<file path="src/rtl/vec_mac_pkg.sv">
// Shared opcodes, FSM encoding and width helpers for the vector MAC engine.
package vec_mac_pkg;

  // Command opcodes
  localparam logic [2:0] OP_WR_W    = 3'b000;
  localparam logic [2:0] OP_WR_A    = 3'b001;
  localparam logic [2:0] OP_BCAST_A = 3'b010;
  localparam logic [2:0] OP_DOT     = 3'b011;
  localparam logic [2:0] OP_DOT_ACC = 3'b100;
  localparam logic [2:0] OP_CLR_ACC = 3'b101;
  localparam logic [2:0] OP_RD_ACC  = 3'b110;
  localparam logic [2:0] OP_ILLEGAL = 3'b111;

  // Engine control states
  typedef enum logic [1:0] {
    IDLE   = 2'd0,
    MUL    = 2'd1,
    SUM    = 2'd2,
    RESULT = 2'd3
  } state_e;

  // Full-precision adder tree output width: one product plus one bit per level
  function automatic int unsigned tree_width(input int unsigned lanes,
                                             input int unsigned data_w);
    return 2 * data_w + $clog2(lanes);
  endfunction

endpackage

</file>
<file path="src/rtl/vec_mac_lane.sv">
// One MAC lane: weight/activation row storage and a registered multiplier.
module vec_mac_lane
  import vec_mac_pkg::*;
#(
  parameter  int unsigned DATA_W = 8,
  parameter  int unsigned DEPTH  = 4,
  localparam int unsigned ROW_W  = $clog2(DEPTH),
  localparam int unsigned PROD_W = 2 * DATA_W
) (
  input  logic              clk,
  input  logic              rst,
  input  logic              i_w_we,
  input  logic              i_a_we,
  input  logic [ROW_W-1:0]  i_wr_row,
  input  logic [DATA_W-1:0] i_wr_data,
  input  logic              i_mul_en,
  input  logic [ROW_W-1:0]  i_w_row,
  input  logic [ROW_W-1:0]  i_a_row,
  input  logic              i_signed,
  output logic [PROD_W-1:0] o_prod
);

  logic [DATA_W-1:0] r_w [DEPTH];
  logic [DATA_W-1:0] r_a [DEPTH];
  logic [PROD_W-1:0] r_prod;

  logic [DATA_W-1:0] w_w_sel;
  logic [DATA_W-1:0] w_a_sel;
  logic [PROD_W-1:0] w_w_ext;
  logic [PROD_W-1:0] w_a_ext;
  logic [PROD_W-1:0] w_prod;

  // Row select and operand extension; the low PROD_W bits of the extended
  // product are exact for both signed and unsigned operands
  always_comb begin
    w_w_sel = r_w[i_w_row];
    w_a_sel = r_a[i_a_row];
    w_w_ext = {{DATA_W{i_signed & w_w_sel[DATA_W-1]}}, w_w_sel};
    w_a_ext = {{DATA_W{i_signed & w_a_sel[DATA_W-1]}}, w_a_sel};
    w_prod  = PROD_W'(w_w_ext * w_a_ext);
  end

  // Row storage writes and product register
  always_ff @(posedge clk or posedge rst) begin
    if (rst) begin
      for (int i = 0; i < int'(DEPTH); i++) begin
        r_w[i] <= '0;
        r_a[i] <= '0;
      end
      r_prod <= '0;
    end else begin
      if (i_w_we) r_w[i_wr_row] <= i_wr_data;
      if (i_a_we) r_a[i_wr_row] <= i_wr_data;
      if (i_mul_en) r_prod <= w_prod;
    end
  end

  assign o_prod = r_prod;

endmodule

</file>
<file path="src/rtl/vec_mac_engine.sv">
// Multi-lane dot-product engine with accumulator and valid/ready ports.
module vec_mac_engine
  import vec_mac_pkg::*;
#(
  parameter  int unsigned LANES  = 8,
  parameter  int unsigned DATA_W = 8,
  parameter  int unsigned DEPTH  = 4,
  parameter  int unsigned ACC_W  = 24,
  localparam int unsigned LANE_W = $clog2(LANES) + 1,
  localparam int unsigned ROW_W  = $clog2(DEPTH)
) (
  input  logic              clk,
  input  logic              rst,
  input  logic              cmd_valid,
  output logic              cmd_ready,
  input  logic [2:0]        cmd_op,
  input  logic [LANE_W-1:0] cmd_lane,
  input  logic [ROW_W-1:0]  cmd_row,
  input  logic [DATA_W-1:0] cmd_data,
  input  logic              signed_mode,
  output logic              cmd_err,
  output logic              res_valid,
  input  logic              res_ready,
  output logic [ACC_W-1:0]  res_data
);

  localparam int unsigned PROD_W = 2 * DATA_W;
  localparam int unsigned TREE_W = tree_width(LANES, DATA_W);
  localparam int unsigned LVLS   = $clog2(LANES);

  state_e r_state;
  state_e w_next_state;

  logic              r_cmd_ready;
  logic              r_res_valid;
  logic              r_cmd_err;
  logic [ACC_W-1:0]  r_acc;
  logic [ACC_W-1:0]  r_res_data;
  logic [ROW_W-1:0]  r_w_row;
  logic [ROW_W-1:0]  r_a_row;
  logic              r_signed;
  logic              r_acc_mode;
  logic              r_rd_mode;

  logic              w_accept;
  logic              w_lane_ok;
  logic              w_err;
  logic [LANES-1:0]  w_w_we;
  logic [LANES-1:0]  w_a_we;
  logic [LANES-1:0][PROD_W-1:0] w_prod;
  logic [TREE_W-1:0] w_tree;
  logic [ACC_W-1:0]  w_sum_ext;
  logic [ACC_W-1:0]  w_acc_next;

  // Command decode: lane write enables and illegal-command detection
  always_comb begin
    w_accept  = cmd_valid & r_cmd_ready;
    w_lane_ok = (cmd_lane < LANE_W'(LANES));
    w_err     = 1'b0;
    w_w_we    = '0;
    w_a_we    = '0;
    if (w_accept) begin
      case (cmd_op)
        OP_WR_W: begin
          if (w_lane_ok) w_w_we[cmd_lane[LANE_W-2:0]] = 1'b1;
          else           w_err = 1'b1;
        end
        OP_WR_A: begin
          if (w_lane_ok) w_a_we[cmd_lane[LANE_W-2:0]] = 1'b1;
          else           w_err = 1'b1;
        end
        OP_BCAST_A: w_a_we = '1;
        OP_ILLEGAL: w_err  = 1'b1;
        default: ;
      endcase
    end
  end

  // Lane array
  for (genvar g = 0; g < int'(LANES); g++) begin : g_lane
    vec_mac_lane #(
      .DATA_W (DATA_W),
      .DEPTH  (DEPTH)
    ) u_lane (
      .clk       (clk),
      .rst       (rst),
      .i_w_we    (w_w_we[g]),
      .i_a_we    (w_a_we[g]),
      .i_wr_row  (cmd_row),
      .i_wr_data (cmd_data),
      .i_mul_en  (r_state == MUL),
      .i_w_row   (r_w_row),
      .i_a_row   (r_a_row),
      .i_signed  (r_signed),
      .o_prod    (w_prod[g])
    );
  end

  // Pairwise adder tree over registered products, full precision throughout
  always_comb begin : p_tree
    logic [TREE_W-1:0] v_node [LANES];
    for (int i = 0; i < int'(LANES); i++) begin
      v_node[i] = {{LVLS{r_signed & w_prod[i][PROD_W-1]}}, w_prod[i]};
    end
    for (int l = 1; l <= int'(LVLS); l++) begin
      for (int i = 0; i < int'(LANES >> l); i++) begin
        v_node[i] = v_node[2*i] + v_node[2*i+1];
      end
    end
    w_tree = v_node[0];
  end

  // Extend tree sum to accumulator width and form the next accumulator value
  always_comb begin
    w_sum_ext  = r_signed ? ACC_W'($signed(w_tree)) : ACC_W'(w_tree);
    w_acc_next = r_acc_mode ? (r_acc + w_sum_ext) : w_sum_ext;
  end

  // State register
  always_ff @(posedge clk or posedge rst) begin
    if (rst) r_state <= IDLE;
    else     r_state <= w_next_state;
  end

  // Next-state logic; RD_ACC passes through SUM, which loads res_data from acc
  always_comb begin
    w_next_state = r_state;
    case (r_state)
      IDLE: begin
        if (w_accept) begin
          if (cmd_op == OP_DOT || cmd_op == OP_DOT_ACC || cmd_op == OP_RD_ACC) begin
            w_next_state = (cmd_op == OP_RD_ACC) ? SUM : MUL;
          end
        end
      end
      MUL:    w_next_state = SUM;
      SUM:    w_next_state = RESULT;
      RESULT: if (res_ready) w_next_state = IDLE;
      default: w_next_state = IDLE;
    endcase
  end

  // Registered handshake outputs, operand latches, accumulator and result
  always_ff @(posedge clk or posedge rst) begin
    if (rst) begin
      r_cmd_ready <= 1'b1;
      r_res_valid <= 1'b0;
      r_cmd_err   <= 1'b0;
      r_acc       <= '0;
      r_res_data  <= '0;
      r_w_row     <= '0;
      r_a_row     <= '0;
      r_signed    <= 1'b0;
      r_acc_mode  <= 1'b0;
      r_rd_mode   <= 1'b0;
    end else begin
      r_cmd_ready <= (w_next_state == IDLE);
      r_res_valid <= (w_next_state == RESULT);
      r_cmd_err   <= w_err;
      if (w_accept) begin
        case (cmd_op)
          OP_DOT, OP_DOT_ACC: begin
            r_w_row    <= cmd_row;
            r_a_row    <= cmd_data[ROW_W-1:0];
            r_signed   <= signed_mode;
            r_acc_mode <= (cmd_op == OP_DOT_ACC);
            r_rd_mode  <= 1'b0;
          end
          OP_RD_ACC:  r_rd_mode <= 1'b1;
          OP_CLR_ACC: r_acc     <= '0;
          default: ;
        endcase
      end
      if (r_state == SUM) begin
        if (r_rd_mode) begin
          r_res_data <= r_acc;
        end else begin
          r_acc      <= w_acc_next;
          r_res_data <= w_acc_next;
        end
      end
    end
  end

  assign cmd_ready = r_cmd_ready;
  assign res_valid = r_res_valid;
  assign cmd_err   = r_cmd_err;
  assign res_data  = r_res_data;

endmodule

</file>
<file path="config.mk">
export PLATFORM = asap7
export DESIGN_NAME = vec_mac_engine
export DESIGN_NICKNAME = d
export VERILOG_FILES = /design/src/rtl/vec_mac_pkg.sv /design/src/rtl/vec_mac_lane.sv /design/src/rtl/vec_mac_engine.sv
export SDC_FILE = /design/constraint.sdc
export NUM_CORES = 2
export LEC_CHECK = 0
export ABC_AREA = 1
export ABC_CLOCK_PERIOD_IN_PS = 1730
export BUFFER_PORTS_ARGS = -buffer_cell BUFx2_ASAP7_75t_R
export CORE_ASPECT_RATIO = 1.1
export CORE_UTILIZATION = 55
export CORNER = BC
export DETAILED_ROUTE_END_ITERATION = 10
export PLACE_DENSITY = 0.76
export SETUP_SLACK_MARGIN = 40.0
export SLEW_MARGIN = 15
export SYNTH_ARGS = -nofsm -noshare
export SYNTH_HDL_FRONTEND = slang
export SYNTH_SLANG_ARGS = --single-unit
</file>
<file path="constraint.sdc">
# times in ps, capacitances in fF
create_clock -name clk -period 1730 [get_ports clk]
set_input_delay 173 -clock clk [delete_from_list [all_inputs] [get_ports clk]]
set_output_delay 173 -clock clk [all_outputs]
set_load 2 [all_outputs]
</file>
=== Yosys cells after proc, flatten, opt, wreduce, memory -nomap -nowiden ===
Cells that the tools add are included.

* Input port bits: 22
* Logic and storage cells: 246
* Output and inout bits: 27
* Flip-flop bits (word level): 700

* Muxes and demuxes: 89
* $lt $le $gt $ge: 7
* Bitwise logic cells: 28
* Add/subtract/negate cells: 8
* Equality and inequality tests: 11
* Reduce and logical (&&, ||, !) cells: 12
* $mul: 8

{| class="wikitable"
|+ Operator list
! kind !! number
|-
| bitwise mux 32 bit || 16
|-
| 2-to-1 mux 8 bit || 37
|-
| binary-select mux 8 bit (select 2 bit) || 16
|-
| 2-to-1 mux 24 bit || 7
|-
| multiplier 9 x 9 -> 16 bit || 8
|-
| adder 17 x 17 -> 18 bit || 4
|-
| adder 18 x 18 -> 19 bit || 2
|-
| bitwise AND 1 bit || 25
|-
| adder 24 bit || 1
|-
| adder 19 bit || 1
|-
| demux 8 bit (select 2 bit) || 1
|-
| case mux 8 bit (2 select lines) || 1
|-
| equality test 3 bit (second input constant) || 4
|-
| greater-or-equal comparator 3 bit (second input constant) || 3
|-
| NOT 2 -> 3 bit || 3
|-
| 2-to-1 mux 2 bit || 4
|-
| case mux 2 bit (4 select lines) || 1
|-
| equality test 2 bit (second input constant) || 3
|-
| equality test 3 x 2 -> 1 bit (second input constant) || 2
|-
| zero test 2 bit || 2
|-
| less-than comparator 3 x 4 -> 1 bit (second input constant) || 1
|-
| less-than comparator 4 bit (second input constant) || 1
|-
| case mux 1 bit (2 select lines) || 2
|-
| AND reduction 2 bit || 2
|-
| 11 further kinds || 16
|}

=== Logic depth before layout (Yosys ltp) ===
* Depth in word-level cells: 9
* Mapped depth: 44
* Depth with buffers taken out: 35

=== Hierarchy ===
Synthesis repeated with hierarchy kept, for this count alone.

* Cell total of the unflattened synthesis: 7843
* Area total of the unflattened synthesis: 980.928 µm²

{| class="wikitable"
|+ By module, submodules not included
! module !! instances !! seq. area each (µm²) !! cells each !! area each (µm²)
|-
| vec_mac_lane at g_lane[1].u_lane ... || 6 || 30.326 || 855 || 108.184
|-
| vec_mac_engine || 1 || 22.745 || 1061 || 121.131
|-
| vec_mac_lane at g_lane[0].u_lane || 1 || 30.326 || 835 || 105.676
|-
| vec_mac_lane at g_lane[7].u_lane || 1 || 30.326 || 817 || 105.020
|}

=== Worst setup path after synthesis ===
OpenSTA, ideal clock, no wires.

* Kind: register -> register
* Start: reg r_w_row[0]
* End: reg g_lane[5].u_lane.r_prod[15]
* Period minus slack after synthesis: 861.0 ps
* Required time: 1715.2 ps
* Path slack: 869.0 ps
* Setup time: 14.8 ps
* Data arrival time: 846.2 ps
* Path buffers: 9
* Stages on the path, launching flop included: 42
* Cells stage by stage: DFFASRHQNx1 BUFx6f INVx4 BUFx6f BUFx6f BUFx3 BUFx3 BUFx3 BUFx3 BUFx3 NOR2x1 OA22x2 BUFx2 NAND2x1 FAx1 FAx1 XOR2x2 XOR2x2 (+6 left out) FAx1 INVx1 FAx1 INVx1 FAx1 INVx1 FAx1 INVx1 FAx1 INVx1 NAND2x1 OA211x2 AO21x1 XOR2x2 XOR2x2 XOR2x2 XOR2x2 AO21x1

* Word-level cells in the longest chain between the ends: 6

{| class="wikitable"
|+ RTL lines
! what !! line !! text
|-
| start, declared || vec_mac_engine.sv:39 || <nowiki>logic [ROW_W-1:0] r_w_row;</nowiki>
|-
| start signal, assigned || vec_mac_engine.sv:163 || <nowiki>r_w_row <= cmd_row;</nowiki>
|-
| NOT 2 -> 3 bit (implied by the code) (*) || vec_mac_lane.sv:36 || <nowiki>w_w_sel = r_w[i_w_row];</nowiki>
|-
| binary-select mux 8 bit (select 2 bit) (*) || vec_mac_lane.sv:36 ||
|-
| 2-to-1 mux 8 bit (implied by the code) (*) (2 in series) || vec_mac_lane.sv:36 ||
|-
| bitwise AND 1 bit || vec_mac_lane.sv:38 || <nowiki>w_w_ext = {{DATA_W{i_signed & w_w_sel[DATA_W-1]}}, w_w_sel};</nowiki>
|-
| multiplier 9 x 9 -> 16 bit (*) || vec_mac_lane.sv:40 || <nowiki>w_prod = PROD_W'(w_w_ext * w_a_ext);</nowiki>
|-
| end signal, assigned || vec_mac_lane.sv:54 || <nowiki>if (i_mul_en) r_prod <= w_prod;</nowiki>
|-
| end, declared || vec_mac_lane.sv:25 || <nowiki>logic [PROD_W-1:0] r_prod;</nowiki>
|}

Mark *: on every way between the ends. The rest lies on a longest branch, timed or not. The select of a mux whose other input is x is not followed.
A chain may end at the register's enable or synchronous reset.

=== Final worst setup path ===
Ends and elaborated chain as after synthesis.

==> flow_metrics.tcl <==
set metrics [dict create \
    overflow 0 \
    placed_area_um2 903 \
    vias 58100 \
    outcome "completed" \
    cts_buffers 38 \
    worstSetupPathType "reg2reg" \
    hold-worst-slack_ps 41.1 \
    syn_to_final_growth_pct 4.19 \
    setup.worst_path.start_class "register" \
    setup_slack_ps 761 \
    n_antenna_cell 0 \
    nets 7942 \
    cp-end-kind "register" \
    hold_path_depth 1 \
    ctsResizeCount 0 \
    path_clk_slew_ps 16 \
    ys_seq_area_share_pct 30.0 \
    synth.top_cells.by_count "1,130 x INVx1, 890 x NAND2x1, 700 x DFFASRHQNx1, 694 x NOR2x1, 659 x AO21x1" \
    yosysMostFrequentCell "INVx1" \
    min_period_over_period_pct 56.0 \
    rsz0062_at_grt "false" \
    finalSetupViolCount 0 \
    hold_viol_final 0 \
    dr.pass1.iters 5 \
    core_area_um2 1600 \
    async_flop_share_pct 100 \
    cts_setup_buffers 0 \
    cts_tree "built" \
    synthTopCellsByArea "DFFASRHQNx1 30%, FAx1 11%, NAND2x1 8.8%, XOR2x2 8.0%, NOR2x1 6.9%" \
    drt_iter0_markers 1606 \
    yosysWarnings 1 \
    synth_top_area_share_pct 30.0 \
    worst_slew_pin_slew_ps 275 \
    critPathMaxStageDelay_ps 105 \
    synthCells 6969 \
    hold_start "g_lane[2].u_lane.o_prod[12]$_DFFE_PP0P_" \
    synth.distinct_cells 44 \
    syn_avg_cell_area_um2 0.127 \
    synth_ff_type "DFFASRHQNx1" \
    drt-total-wl_um 18200 \
    grt_max_degree 124 \
    post-dp-hpwl_um 13500 \
    drc 0 \
    synth_area_um2 883 \
    cp-startpoint "r_w_row[0]$_DFFE_PP0P_" \
    cp.arrival_ps 1032 \
    clock_skew_ps 13.3 \
    start_util_pct 55.3 \
    r2r_start "r_w_row[0]$_DFFE_PP0P_" \
    viasPerCell 7.41 \
    grtUsageTotal_pct 12.4 \
    clkSinkCount 700 \
    synth_area_leader_cell "DFFASRHQNx1" \
    grt_pass1_vias 52900 \
    layout-drive-gt1-share_pct 22.3 \
    die_y_um 44.0 \
    synth_seq_cells 700 \
    cts_max_level 2 \
    reg2reg_slack_ps 761 \
    wl_per_cell_um 2.33 \
    clock_path_buffers 3 \
    timing.rr.end "g_lane[5].u_lane.o_prod[15]$_DFFE_PP0P_" \
    worst_r2r_path_depth 33 \
    place.gp.congestion 0.592 \
    slew_headroom_pct 14.1 \
    cp_max_fo 109 \
    ctsHoldBuffers 0 \
    fmax_mhz 1030 \
    insertion_delay_ps 85 \
    drv_slew 0 \
    period_minus_slack_ps 969 \
    fp.dieW_um 40.2 \
    critPathSlowestCell "DFFASRHQNx1" \
    crit_path_frequent_cell "FAx1" \
    tns_ps 0 \
    numPortBuffers 48 \
    antenna_left 0 \
    cp_data_required_time_ps 1793 \
    cap_violations 0 \
    holdPathEnd "g_lane[2].u_lane.o_prod[12]$_DFFE_PP0P_" \
    grt_pass1_wl_um 28400 \
    rows 155 \
    root_buffer "BUFx8" \
    min-delay-path-class "reg2reg" \
    finalInstanceArea_um2 920 \
    dieArea_um2 1770 \
    io_pins 49 \
    place_ws_ps 762 \
]
## flip-flops by register name, indices dropped and copies added (netlist names)
signal,count
g_lane.u_lane.r_a,256
g_lane.u_lane.r_w,256
g_lane.u_lane.o_prod,128
r_acc,24
res_data,24
r_a_row,2
r_state,2
r_w_row,2
cmd_err,1
cmd_ready,1
r_acc_mode,1
r_rd_mode,1
r_signed,1
res_valid,1
## worst max-delay path, delay by kind of cell (launching register included)
family,cells,cell delay (ps)
compound gates,5,106
xor+xnor,7,181
fa+ha+maj,9,232
buf+inv,9,240
flops,1,105
simple gates,3,45
## routing by layer
metal	wire length (um)	global-route usage, %
M2	6070	30.0
M3	9390	26.4
M4	2460	2.45
M5	306	1.49
M6	1	0.00695
M7	10	0.0591
## final cells by class
class                           instances  area (um2)
Tap cell                              388        11.3
Fill cell                            8345         677
Tie cell                              700        30.6
Inverter                             1145        50.5
Multi-Input combinational cell       4759         538
Clock inverter                         14        3.38
Clock buffer                           55        13.8
Timing Repair Buffer                   79        6.97
Sequential cell                       700         265
## kinds of logic (layout without fill, tap and decap cells)
logic type      count (synthesis)  after routing  synth area share, %
simple gates                 2193           2193                 22.0
compound gates               1530           1530                 17.7
buf+inv                      1509           1293                 9.01
flops                         700            700                 30.0
xor+xnor                      525            525                 9.56
fa+ha+maj                     511            511                 11.7
other cells                     1            700              0.00495
## cells in the final DEF (no fill, tap or decap), drive strengths merged, types with 20 or more instances in the layout
| cell type | count |
|---|---|
| INV | 1152 |
| TIEHI | 700 |
| OA22 | 44 |
| AO32 | 89 |
| BUF | 134 |
| XNOR2 | 71 |
| OAI21 | 123 |
| AOI21 | 97 |
| AO21 | 660 |
| AND2 | 429 |
| AND3 | 113 |
| NAND2 | 902 |
| OA21 | 433 |
| NOR2 | 700 |
| OAI22 | 25 |
| DFFASRHQN | 700 |
| FA | 497 |
| OA211 | 20 |
| XOR2 | 454 |
| OR2 | 22 |
## through the flow
stage | instances | util (%)
final | 7840 | 57.6
after global routing | 7840 | 57.6
after CTS | 7839 | 57.6
after detailed placement | 7770 | 56.5
after global placement | 7770 | 56.5
after floorplan | 7668 | -
## worst max path at each step
stage | slack [ps] | endpoint | cells past startpoint
floorplan | 649 | cmd_ready$_DFF_PP1_ | 1
global placement | 768 | g_lane[5].u_lane.o_prod[15]$_DFFE_PP0P_ | 33
detailed placement | 762 | g_lane[5].u_lane.o_prod[15]$_DFFE_PP0P_ | 33
CTS | 762 | g_lane[5].u_lane.o_prod[15]$_DFFE_PP0P_ | 33
global route | 722 | g_lane[5].u_lane.o_prod[15]$_DFFE_PP0P_ | 33
finish | 761 | g_lane[5].u_lane.o_prod[15]$_DFFE_PP0P_ | 33
Power is left out: the tool's default activity adds up to more than one toggle a clock period on the data nets, which glitch-free logic cannot reach.
